File: src/rtl/flow_driver.sv
// Operand sequencer and result collector for a 4-operand, fixed-latency datapath.
// Optional define FLOW_DRV_STALL_EN adds a stall input that skips issue slots.
module flow_driver #(
  parameter int W     = 32,
  parameter int LAT   = 2,
  parameter int CNT_W = 8
) (
  input  logic             clk,
  input  logic             rst_n,
  input  logic             start,
  input  logic [CNT_W-1:0] count,
  input  logic [W-1:0]     seed,
`ifdef FLOW_DRV_STALL_EN
  input  logic             stall,
`endif
  output logic [W-1:0]     A1,
  output logic [W-1:0]     B1,
  output logic [W-1:0]     A2,
  output logic [W-1:0]     B2,
  output logic             op_valid,
  input  logic [W-1:0]     C,
  output logic             busy,
  output logic             done,
  output logic [CNT_W-1:0] res_cnt,
  output logic [W-1:0]     checksum
);

  typedef enum logic [1:0] {IDLE, ISSUE, DRAIN, DONE} state_t;

  state_t           state_q, state_d;
  logic [CNT_W-1:0] idx_q, idx_d;
  logic [CNT_W-1:0] cnt_q, cnt_d;
  logic [W-1:0]     seed_q, seed_d;
  logic [CNT_W-1:0] issue_idx;
  logic [W-1:0]     op_base;
  logic             op_valid_q, op_valid_d;
  logic             busy_q, busy_d;
  logic             done_q, done_d;
  logic [W-1:0]     a1_q, b1_q, a2_q, b2_q;
  logic [W-1:0]     a1_d, b1_d, a2_d, b2_d;
  logic [LAT-1:0]   sr_q, sr_d;
  logic [CNT_W-1:0] res_cnt_q;
  logic [W-1:0]     checksum_q;
  logic             clear;
  logic             stall_w;

`ifdef FLOW_DRV_STALL_EN
  assign stall_w = stall;
`else
  assign stall_w = 1'b0;
`endif

  // Next shift-register contents; DRAIN may finish once nothing remains in flight after this edge.
  assign sr_d = (sr_q << 1) | LAT'(op_valid_q);

  always_comb begin
    state_d    = state_q;
    idx_d      = idx_q;
    cnt_d      = cnt_q;
    seed_d     = seed_q;
    issue_idx  = idx_q;
    op_valid_d = 1'b0;
    busy_d     = 1'b0;
    done_d     = 1'b0;
    clear      = 1'b0;
    case (state_q)
      IDLE: begin
        if (start) begin
          cnt_d     = count;
          seed_d    = seed;
          clear     = 1'b1;
          issue_idx = '0;
          if (count != '0) begin
            state_d    = ISSUE;
            op_valid_d = 1'b1;
            idx_d      = CNT_W'(1);
            busy_d     = 1'b1;
          end else begin
            state_d = DONE;
            idx_d   = '0;
            done_d  = 1'b1;
          end
        end
      end
      ISSUE: begin
        busy_d = 1'b1;
        if (idx_q == cnt_q) begin
          state_d = DRAIN;
        end else if (!stall_w) begin
          op_valid_d = 1'b1;
          idx_d      = idx_q + CNT_W'(1);
        end
      end
      DRAIN: begin
        if (sr_d == '0) begin
          state_d = DONE;
          done_d  = 1'b1;
        end else begin
          busy_d = 1'b1;
        end
      end
      DONE: begin
        state_d = IDLE;
      end
      default: state_d = IDLE;
    endcase
  end

  assign op_base = seed_d + (W'(issue_idx) << 2);
  assign a1_d    = op_valid_d ? op_base            : '0;
  assign b1_d    = op_valid_d ? op_base + W'(1)    : '0;
  assign a2_d    = op_valid_d ? op_base + W'(2)    : '0;
  assign b2_d    = op_valid_d ? op_base + W'(3)    : '0;

  always_ff @(posedge clk or negedge rst_n) begin
    if (!rst_n) begin
      state_q    <= IDLE;
      idx_q      <= '0;
      cnt_q      <= '0;
      seed_q     <= '0;
      op_valid_q <= 1'b0;
      busy_q     <= 1'b0;
      done_q     <= 1'b0;
      a1_q       <= '0;
      b1_q       <= '0;
      a2_q       <= '0;
      b2_q       <= '0;
      sr_q       <= '0;
      res_cnt_q  <= '0;
      checksum_q <= '0;
    end else begin
      state_q    <= state_d;
      idx_q      <= idx_d;
      cnt_q      <= cnt_d;
      seed_q     <= seed_d;
      op_valid_q <= op_valid_d;
      busy_q     <= busy_d;
      done_q     <= done_d;
      a1_q       <= a1_d;
      b1_q       <= b1_d;
      a2_q       <= a2_d;
      b2_q       <= b2_d;
      sr_q       <= sr_d;
      if (clear) begin
        checksum_q <= '0;
        res_cnt_q  <= '0;
      end else if (sr_q[LAT-1]) begin
        checksum_q <= checksum_q + C;
        res_cnt_q  <= res_cnt_q + CNT_W'(1);
      end
    end
  end

  assign A1       = a1_q;
  assign B1       = b1_q;
  assign A2       = a2_q;
  assign B2       = b2_q;
  assign op_valid = op_valid_q;
  assign busy     = busy_q;
  assign done     = done_q;
  assign res_cnt  = res_cnt_q;
  assign checksum = checksum_q;

endmodule
File: config.mk
export PLATFORM = ihp-sg13g2
export DESIGN_NAME = flow_driver
export DESIGN_NICKNAME = d
export VERILOG_FILES = /design/src/rtl/flow_driver.sv
export SDC_FILE = /design/constraint.sdc
export NUM_CORES = 1
export LEC_CHECK = 0
export BUFFER_PORTS_ARGS = -buffer_cell sg13g2_buf_2
export CAP_MARGIN = 25
export CORE_MARGIN = 35
export CORE_UTILIZATION = 62
export CTS_CLUSTER_SIZE = 5
export DETAILED_ROUTE_END_ITERATION = 7
export PLACE_DENSITY = 0.9
export SETUP_SLACK_MARGIN = 0.4
export SLEW_MARGIN = 10
export SYNTH_ARGS = -nofsm -noshare
export SYNTH_HDL_FRONTEND = slang
export SYNTH_SLANG_ARGS = --single-unit
export TNS_END_PERCENT = 50
File: constraint.sdc
create_clock -name clk -period 3.6 [get_ports clk]
set_input_delay 0.36 -clock clk [delete_from_list [all_inputs] [get_ports clk]]
set_output_delay 0.36 -clock clk [all_outputs]
set_load 0.03 [all_outputs]
==> impl_metrics.json, run 1 <==
{
  "status": "complete, no violations",
  "power.share.clock": 0.213,
  "first_pass_iters": 4,
  "maxSlewViolCount": 0,
  "fin_cells": 1752,
  "p_comb_frac": 0.400,
  "ys_types": 39,
  "core_area_sq_um": 36700,
  "crit_path_end_kind": "flip-flop",
  "power.density_nw_per_um2": 512,
  "synth_seq_cells": 221,
  "fill_cells": 1446,
  "grt_usage": 0.114,
  "startpoint_type": "flip-flop",
  "tns_ns": 0,
  "slew_headroom": 0.788,
  "start_util": 0.639,
  "grt_pass1_vias": 11571,
  "synth.avg_cell_area_sq_um": 16.0,
  "cp_cell_sequence": "buf_1 > nand2b_1 > nor2_2 > buf_1 > buf_1 > nand2_1 > a221oi_1 > a221oi_1 > nand3_1 > nand3_1 > buf_1 > or4_1 > nor3_1 > mux2_1",
  "gp_congestion": 0.583,
  "grt_max_degree": 9,
  "multi_input_area_sq_um": 11200,
  "cp_common_cell": "buf_1",
  "row_count": 50,
  "yosys_warnings": 1,
  "taps": 0,
  "cap_violations": 0,
  "post-route-util": 0.757,
  "hpwl_um": 47300,
  "cts_tree": "done",
  "cts_num_sinks": 221,
  "ant_nets": 0,
  "ys.flop_type": "dfrbpq_1",
  "wl_per_cell_um": 35.8,
  "clk_pin_slew_worst_paths_ns": 0.02,
  "chipWidth_um": 265,
  "power.switching_mw": 5.05,
  "cts_htree_levels": 3,
  "numCtsBuffers": 54,
  "synth_area_sq_um": 23500,
  "tightestPinTransition_ns": 0.531,
  "hold_slack_ns": 0.205,
  "grt_setup_unrepaired": "yes",
  "period_needed_ns": 3.02,
  "routed-via-count": 12217,
  "io_pins": 246,
  "place_inst": 1691,
  "area_growth_pct": 18.4,
  "fmax_mhz": 331,
  "die_y_um": 265,
  "worst_ep_arrival_time_ns": 3.21,
  "path_max_fanout": 8,
  "grt_pass1_wl_um": 90900,
  "fin_skew_ns": 0.0211,
  "setup_viol": 0,
  "diodes": 0,
  "clock_path_buffers": 3,
  "antenna_found_initial": 0,
  "viasPerCell": 6.97,
  "p_sw_frac": 0.354,
  "vdd_drop_max_uv": 10100,
  "hold_viol": 0,
  "cts-root-buf": "buf_8",
  "grt-ovfl-total": 0,
  "internal_power_mw": 9.19,
  "p_seq_frac": 0.387,
  "p_leak_nw": 787,
  "layout.area.seq_sq_um": 10800,
  "slowest_stage": "nand3_1",
  "period_share": 0.838,
  "clk_latency_ns": 0.33,
  "path_class": "flip-flop to flip-flop",
  "cpPeakStageDelay_ns": 0.32,
  "nets": 1824,
  "yosysSeqAreaShare": 0.461,
  "remaining_drc_errors": 0,
  "io_buffer_count": 245,
  "drtIter0Drc": 1169,
  "drive_above_1_share": 0.191,
  "syn_inst": 1466,
  "dieArea_sq_um": 70000,
  "wirelength_um": 62800,
  "hold_path.class": "flip-flop to flip-flop",
  "required_ns": 3.79,
  "synthesis.nets": 1541,
  "drv_fanout": 0
}
## cells by family (layout without fill, tap and decap cells)
family / Yosys count / count (layout) / share of synthesized area
compound gates: 242 / 242 / 0.107
xor+xnor: 128 / 128 / 0.0791
buf+inv: 182 / 468 / 0.0622
flops: 221 / 221 / 0.461
mux: 71 / 71 / 0.0548
simple gates: 622 / 622 / 0.236
## worst paths after layout
| kind | from | cells after the start | endpoint | slack, ns |
|---|---|---|---|---|
| min in group asynchronous | rst_n | 1 | A2[8] | 0.29 |
| worst min register to register | sr_q[0] | 0 | sr_q[1] | 0.20 |
| worst max-delay path | state_q[1] | 14 | B1[26] | 0.58 |
| worst max register to register | state_q[1] | 14 | B1[26] | 0.58 |
| max in group asynchronous | rst_n | 5 | cnt_q[1] | 2.26 |
| worst min-delay path | sr_q[0] | 0 | sr_q[1] | 0.20 |
## repair_timing
item | in CTS | in global routing
hold buffers | 0 | 0
resized for setup | 0 | 1
setup buffers | 0 | 2
endpoints found under the setup margin | 0 | 9
## stage by stage
step                total power [mW]  area (sq um)  setup WS, ns
detailed placement              11.0         25400         0.404
global route                    14.8         27800         0.362
CTS                             14.2         27800         0.543
floorplan                       9.29         23500          1.32
finish                          14.2         27800         0.583
global placement                10.8         25400         0.560
## flip-flops by register name (all words and copies together) (netlist names), 2 cells and up
register and flops:
A2 32, checksum 32, state_q 2, idx_q 8, sr_q 2, B2 32, B1 31, A1 31
res_cnt 8, cnt_q 8, seed_q 32
## power groups by stage
stage	Sequential (mW)	Combinational (mW)	Clock [mW]
detailed placement	5.50	5.48	0
global route	5.58	6.11	3.12
global placement	5.47	5.29	0
finish	5.51	5.70	3.03
floorplan	6.04	3.25	0
CTS	5.50	5.63	3.02
## layout by cell type (no fill, tap or decap), drive strengths merged, types with 10 or more instances in the layout
master	n
nand3	71
a221oi	20
o21ai	76
nor4	32
mux2	71
a21o	38
nand2b	17
nor3	35
and3	30
buf	419
nor2	190
xor2	49
and2	52
nand2	111
nand4	29
xnor2	79
inv	49
a22oi	14
or4	11
dfrbpq	221
a21oi	94
or2	18
or3	10
## synth_stat cells (2+ instances only)
master,number,area (sq um)
buf_2,23,209
a21o_1,37,470
xor2_1,49,711
or4_1,11,160
buf_8,4,94.3
xnor2_1,79,1150
a21oi_2,9,131
nand2b_1,17,154
nor4_1,26,283
nand2_1,109,791
inv_4,2,21.8
nand4_1,29,316
a21oi_1,85,771
a22oi_1,14,152
mux2_1,71,1290
a221oi_1,20,290
o21ai_1,76,689
inv_2,3,21.8
nand3b_1,6,76.2
and2_1,52,472
buf_4,9,131
inv_1,43,234
or3_1,10,127
nand3_1,71,644
or2_1,18,163
nand2_2,2,21.8
nor4_2,6,131
dfrbpq_1,221,10800
buf_1,97,704
and3_1,30,381
nor2_2,3,32.7
nor3_2,2,32.7
nor2b_1,8,72.6
nor3_1,33,299
nor2_1,187,1360
## final cells by class
cell class                      instances  share of cell area
Clock buffer                           58              0.0867
Clock inverter                          1            0.000196
Timing Repair Buffer                  361               0.111
Multi-Input combinational cell       1063               0.403
Sequential cell                       221               0.389
Inverter                               48             0.00998
## worst max-delay path, delay by kind of cell (launching register included)
| kind | cells | cell delay (ns) |
|---|---|---|
| AND/OR/NAND/NOR | 7 | 1.47 |
| buffers and inverters | 4 | 0.78 |
| flip-flops | 1 | 0.18 |
| AO/OA/AOI/OAI | 2 | 0.26 |
| multiplexers | 1 | 0.21 |
## metal layers
metal / share of wire / vias up / routed length, um / GRT usage
Metal5: 0.0025 / - / 157 / 0
Metal4: 0.087 / 25 / 5470 / 0.0139
Metal3: 0.40 / 727 / 25200 / 0.160
Metal2: 0.51 / 5746 / 32000 / 0.296
Metal1: - / 5719 / - / -
No activity file was read; power rests on OpenSTA's default activity.
==> run 2: changes to the inputs <==
--- a/config.mk
+++ b/config.mk
@@ -8,10 +8,10 @@
 export BUFFER_PORTS_ARGS = -buffer_cell sg13g2_buf_2
 export CAP_MARGIN = 25
 export CORE_MARGIN = 35
-export CORE_UTILIZATION = 62
+export CORE_UTILIZATION = 57
 export CTS_CLUSTER_SIZE = 5
 export DETAILED_ROUTE_END_ITERATION = 7
-export PLACE_DENSITY = 0.9
+export PLACE_DENSITY = 0.83
 export SETUP_SLACK_MARGIN = 0.4
 export SLEW_MARGIN = 10
 export SYNTH_ARGS = -nofsm -noshare
==> constraint.sdc (replaced) <==
create_clock -name clk -period 3 [get_ports clk]
set_input_delay 0.3 -clock clk [delete_from_list [all_inputs] [get_ports clk]]
set_output_delay 0.3 -clock clk [all_outputs]
set_load 0.03 [all_outputs]
==> run 2 against run 1 <==
Effect of this change:
- worst hold slack worse by 0.036 ns
- clock power is 19% higher
- cell area is 1.6% higher
- highest routed layer unchanged
- count of clock-buffer cells in the layout stayed put
- non-clock buffer count is 46 higher
- power is 19% higher
- final cell count is 2.6% higher
- sequential power is 19% higher
- critical path type unchanged
- first-iteration DRC count is 24% lower
- critical endpoint is now A2[29]
==> impl_metrics.json, run 2 (synthesis gave the netlist of run 1 again) <==
{
  "clock_path_buffers": 3,
  "dieArea_sq_um": 74500,
  "first_pass_iters": 4,
  "worst_ep_arrival_time_ns": 2.68,
  "tns_ns": 0,
  "gp_congestion": 0.579,
  "cp_cell_sequence": "inv_2 > buf_1 > a21o_1 > a22oi_1 > nand3_1 > a21o_1 > buf_1 > a21o_1 > nand3_1 > nor4_2 > buf_2 > mux2_1 > nor2_1",
  "crit_start": "state_q[0]",
  "cts_htree_levels": 3,
  "die_y_um": 273,
  "slowest_stage": "nand3_1",
  "cp_common_cell": "a21o_1",
  "fmax_mhz": 401,
  "row_count": 52,
  "start_util": 0.590,
  "cts_tree": "done",
  "r2r-start": "state_q[0]",
  "p_leak_nw": 946,
  "power.density_nw_per_um2": 600,
  "rr_endpoint": "A2[29]",
  "crit_path_end_kind": "flip-flop",
  "cts_num_sinks": 221,
  "grt_max_degree": 9,
  "slew_headroom": 0.814,
  "rrSetupSlack_ns": 0.51,
  "grt_pass1_vias": 11232,
  "totalPowerFinal_mw": 17.0,
  "drive_above_1_share": 0.204,
  "drtIter0Drc": 889,
  "status": "complete, no violations",
  "grt_setup_unrepaired": "yes",
  "crit_end": "A2[29]",
  "path_class": "flip-flop to flip-flop",
  "antenna_found_initial": 0,
  "cpPeakStageDelay_ns": 0.25,
  "required_ns": 3.19,
  "chipWidth_um": 273,
  "wirelength_um": 59200,
  "startpoint_type": "flip-flop",
  "vdd_drop_max_uv": 14600,
  "period_needed_ns": 2.49,
  "io_buffer_count": 245,
  "routed-via-count": 11909,
  "core_area_sq_um": 39800,
  "io_pins": 246,
  "grt-ovfl-total": 0,
  "viasPerCell": 6.62,
  "grt_pass1_wl_um": 85900,
  "post-route-util": 0.710,
  "clk_latency_ns": 0.32,
  "maxSlewViolCount": 0,
  "cap_violations": 0,
  "taps": 0,
  "fin_skew_ns": 0.0119,
  "tightestPinTransition_ns": 0.466,
  "ant_nets": 0,
  "clk_pin_slew_worst_paths_ns": 0.02,
  "setup_viol": 0,
  "cts-root-buf": "buf_8",
  "layout_commonest_cell": "buf_2",
  "diodes": 0,
  "mostFrequentLayoutCells": "buf_2, dfrbpq_1, nor2_1",
  "wl_per_cell_um": 33.0,
  "nets": 1870,
  "hold_viol": 0,
  "hold_buffers": 0,
  "reg2regPathDepth": 13,
  "area_growth_pct": 20.3,
  "grt_usage": 0.100,
  "numCtsBuffers": 54,
  "hpwl_um": 46600,
  "drv_fanout": 0,
  "path_max_fanout": 8,
  "remaining_drc_errors": 0,
  "period_share": 0.831,
  "hold_path.class": "primary input to flip-flop"
}
run 2: changes by cell type in the layout (fill, tap and decap cells not counted), sizes merged:
cell	change
buf	+46
run 2: critical path, delay by kind of cell (launching register included):
family                 cells  cell delay, ns
AOI/OAI and AO/OA          4            0.75
buffers and inverters      4            0.60
DFF                        1            0.24
muxes                      1            0.18
and+or+nand+nor            4            0.59
run 2: metrics by stage:
| stage | hold slack (ns) | cell area [sq um] | worst slack (ns) | instances |
|---|---|---|---|---|
| CTS | 0.156 | 27900 | 0.395 | 1763 |
| floorplan | 0.193 | 23500 | 0.778 | 1466 |
| finish | 0.169 | 28300 | 0.508 | 1798 |
| detailed placement | 0.205 | 25400 | 0.159 | 1698 |
| global route | 0.153 | 28300 | 0.351 | 1798 |
| global placement | 0.201 | 25400 | 0.261 | 1698 |
run 2: cell type report:
cell class / count / area, sq um
Fill cell: 1751 / 11600
Multi-Input combinational cell: 1063 / 11300
Sequential cell: 221 / 10800
Timing Repair Buffer: 407 / 3460
Clock buffer: 58 / 2410
Inverter: 48 / 278
Clock inverter: 1 / 5.44
run 2: worst min-delay path by stage:
stage | cells after the start | slack (ns) | start | to
6_report | 3 | 0.17 | seed[9] | seed_q[9]
5_1_grt | 2 | 0.15 | count[2] | cnt_q[2]
4_1_cts | 3 | 0.16 | seed[9] | seed_q[9]
3_5_place_dp | 0 | 0.21 | sr_q[0] | sr_q[1]
3_3_place_gp | 0 | 0.20 | sr_q[0] | sr_q[1]
2_1_floorplan | 0 | 0.19 | sr_q[0] | sr_q[1]
run 2: layer usage:
| layer | GRT usage | routed length (um) | vias to the layer above |
|---|---|---|---|
| Metal5 | 0 | 67 | - |
| Metal4 | 0.00610 | 3490 | 6 |
| Metal3 | 0.150 | 24800 | 508 |
| Metal2 | 0.257 | 30900 | 5576 |
| Metal1 | - | - | 5819 |
run 2: timing repair:
action / CTS / global route
setup buffers: 6 / 35
hold endpoints to repair: 0 / 0
pin swaps: 5 / 18
resized for setup: 1 / 15
endpoints found under the setup margin: 27 / 61
run 2: power by group:
group / internal [mW] / switching [mW] / total, mW
combinational: 2.53 / 4.24 / 6.76
clock: 2.55 / 1.07 / 3.62
sequential: 6.01 / 0.561 / 6.57
total: 11.1 / 5.87 / 17.0
==> run 3: changes to the inputs <==
==> constraint.sdc (replaced) <==
create_clock -name clk -period 2.3 [get_ports clk]
set_input_delay 0.23 -clock clk [delete_from_list [all_inputs] [get_ports clk]]
set_output_delay 0.23 -clock clk [all_outputs]
set_load 0.03 [all_outputs]
==> run 3 against run 2 <==
Effect of this change:
- the flow now finishes with violations (setup timing)
- global-route usage up 1.6 points
- routed wire length rose by 33%
- clock power up 33%
- clock skew up 0.0052 ns
- critical path type unchanged
- largest power group unchanged
==> impl_metrics.json, run 3 (synthesis gave the netlist of run 1 again) <==
{
  "row_count": 52,
  "hold_start": "seed[10]",
  "required_ns": 2.49,
  "power.share.clock": 0.200,
  "start_util": 0.590,
  "cpPeakStageDelay_ns": 0.26,
  "viasPerCell": 7.11,
  "chipWidth_um": 273,
  "taps": 0,
  "critical_path_depth": 15,
  "maxSlewViolCount": 0,
  "violations": "setup timing",
  "setup_viol": 54,
  "crit_path_end_kind": "flip-flop",
  "dieArea_sq_um": 74500,
  "layout_commonest_cell": "buf_2",
  "hold_viol": 0,
  "numCtsBuffers": 54,
  "area_growth_pct": 32.6,
  "path_max_fanout": 5,
  "power.density_nw_per_um2": 776,
  "gp_congestion": 0.581,
  "dp_slack_ns": -0.116,
  "wirelength_um": 78600,
  "grt_max_degree": 9,
  "mostFrequentLayoutCells": "buf_2, buf_1, dfrbpq_1",
  "grt_setup_unrepaired": "yes",
  "critical_path.top_delay_family": "compound AO/OA/AOI/OAI gates",
  "slew_headroom": 0.867,
  "reg2regPathDepth": 15,
  "startpoint_type": "flip-flop",
  "drv_fanout": 0,
  "grt-ovfl-total": 0,
  "clk_latency_ns": 0.33,
  "hold_path.class": "primary input to flip-flop",
  "io_pins": 246,
  "r2r-start": "state_q[1]",
  "setup_slack_ns": -0.203,
  "period_share": 1.09,
  "io_buffer_count": 245,
  "period_needed_ns": 2.50,
  "antenna_found_initial": 0,
  "status": "complete, but fails checks",
  "clk_pin_slew_worst_paths_ns": 0.03,
  "crit_buf_inv": 5,
  "slowest_stage": "nor4_2",
  "cts-root-buf": "buf_8",
  "cts_tree": "done",
  "grt_pass1_wl_um": 98400,
  "die_y_um": 273,
  "drtIter0Drc": 1616,
  "nets": 2101,
  "cts_htree_levels": 3,
  "cts_num_sinks": 221,
  "tightestPinTransition_ns": 0.332,
  "crit_start": "state_q[1]",
  "fmax_mhz": 400,
  "post-route-util": 0.782,
  "totalPowerFinal_mw": 24.2,
  "core_area_sq_um": 39800,
  "diodes": 0,
  "path_class": "flip-flop to flip-flop",
  "clock_path_buffers": 3,
  "worst_ep_arrival_time_ns": 2.69,
  "power.switching_mw": 8.95,
  "p_seq_frac": 0.359,
  "routed-via-count": 14426,
  "min_path_cells": 3,
  "wl_per_cell_um": 38.7,
  "grt_pass1_vias": 12499,
  "cp_cell_sequence": "nor2b_2 > buf_2 > a21o_1 > a22oi_1 > buf_1 > nand3_1 > a21o_2 > o21ai_1 > buf_2 > nand3_1 > buf_4 > nor4_2 > buf_1 > mux2_1 > nor2_1",
  "drive_above_1_share": 0.291,
  "p_comb_frac": 0.441,
  "ant_nets": 0,
  "remaining_drc_errors": 0,
  "internal_power_mw": 15.2,
  "p_leak_nw": 848,
  "first_pass_iters": 5,
  "hpwl_um": 49000,
  "fin_skew_ns": 0.0171,
  "grt_usage": 0.117,
  "cap_violations": 0,
  "vdd_drop_max_uv": 14300,
  "p_sw_frac": 0.370
}
## run 3: routing by layer
metal,vias up,wire (um),GRT usage
Metal1,6278,-,-
Metal2,6671,36400,0.298
Metal3,1404,28600,0.157
Metal4,73,13100,0.0269
Metal5,-,428,0.00112
## run 3: worst paths after layout
kind	endpoint	slack (ns)
worst max register to register	A2[29]	-0.20
worst min-delay path	seed_q[10]	0.10
min in group asynchronous	seed_q[30]	0.16
worst min register to register	sr_q[1]	0.21
worst max-delay path	A2[29]	-0.20
max in group asynchronous	res_cnt[5]	1.29
## run 3: worst reg2reg max path, stage delays in order (launching register included)
cell	delay, ns
dfrbpq_2	0.21
nor2b_2	0.07
buf_2	0.10
a21o_1	0.14
a22oi_1	0.14
buf_1	0.12
nand3_1	0.15
a21o_2	0.24
o21ai_1	0.18
buf_2	0.14
nand3_1	0.09
buf_4	0.11
nor4_2	0.26
buf_1	0.15
mux2_1	0.18
nor2_1	0.09
## run 3: cell type report
class                      instances  area, sq um
fill                            1402         8670
inverter                          48          285
clock inverter                     1         5.44
timing repair buffer             638         5880
sequential                       221        10900
clock buffer                      58         2410
multi-input combinational       1063        11700
## run 3: power by group through the flow
stage	logic [mW]	clock network (mW)	registers, mW
floorplan	5.18	0	9.46
global placement	8.67	0	8.57
detailed placement	8.91	0	8.62
CTS	9.40	4.72	8.60
global route	11.3	4.97	8.79
finish	10.7	4.83	8.68
## run 3: repair_timing
action,4_1_cts,5_1_grt
resized for setup,100,128
setup buffers,89,79
hold buffers,0,0
endpoints found under the setup margin,123,137
pin swaps,59,100
## run 3: stage by stage
| step | setup TNS, ns | instances | hold WS (ns) | area [sq um] |
|---|---|---|---|---|
| global route | -9.24 | 2029 | 0.0767 | 31100 |
| global placement | 0 | 1802 | 0.200 | 26400 |
| floorplan | 0 | 1466 | 0.193 | 23600 |
| detailed placement | -0.912 | 1802 | 0.202 | 26400 |
| CTS | 0 | 1950 | 0.0748 | 29900 |
| finish | -4.42 | 2029 | 0.105 | 31100 |
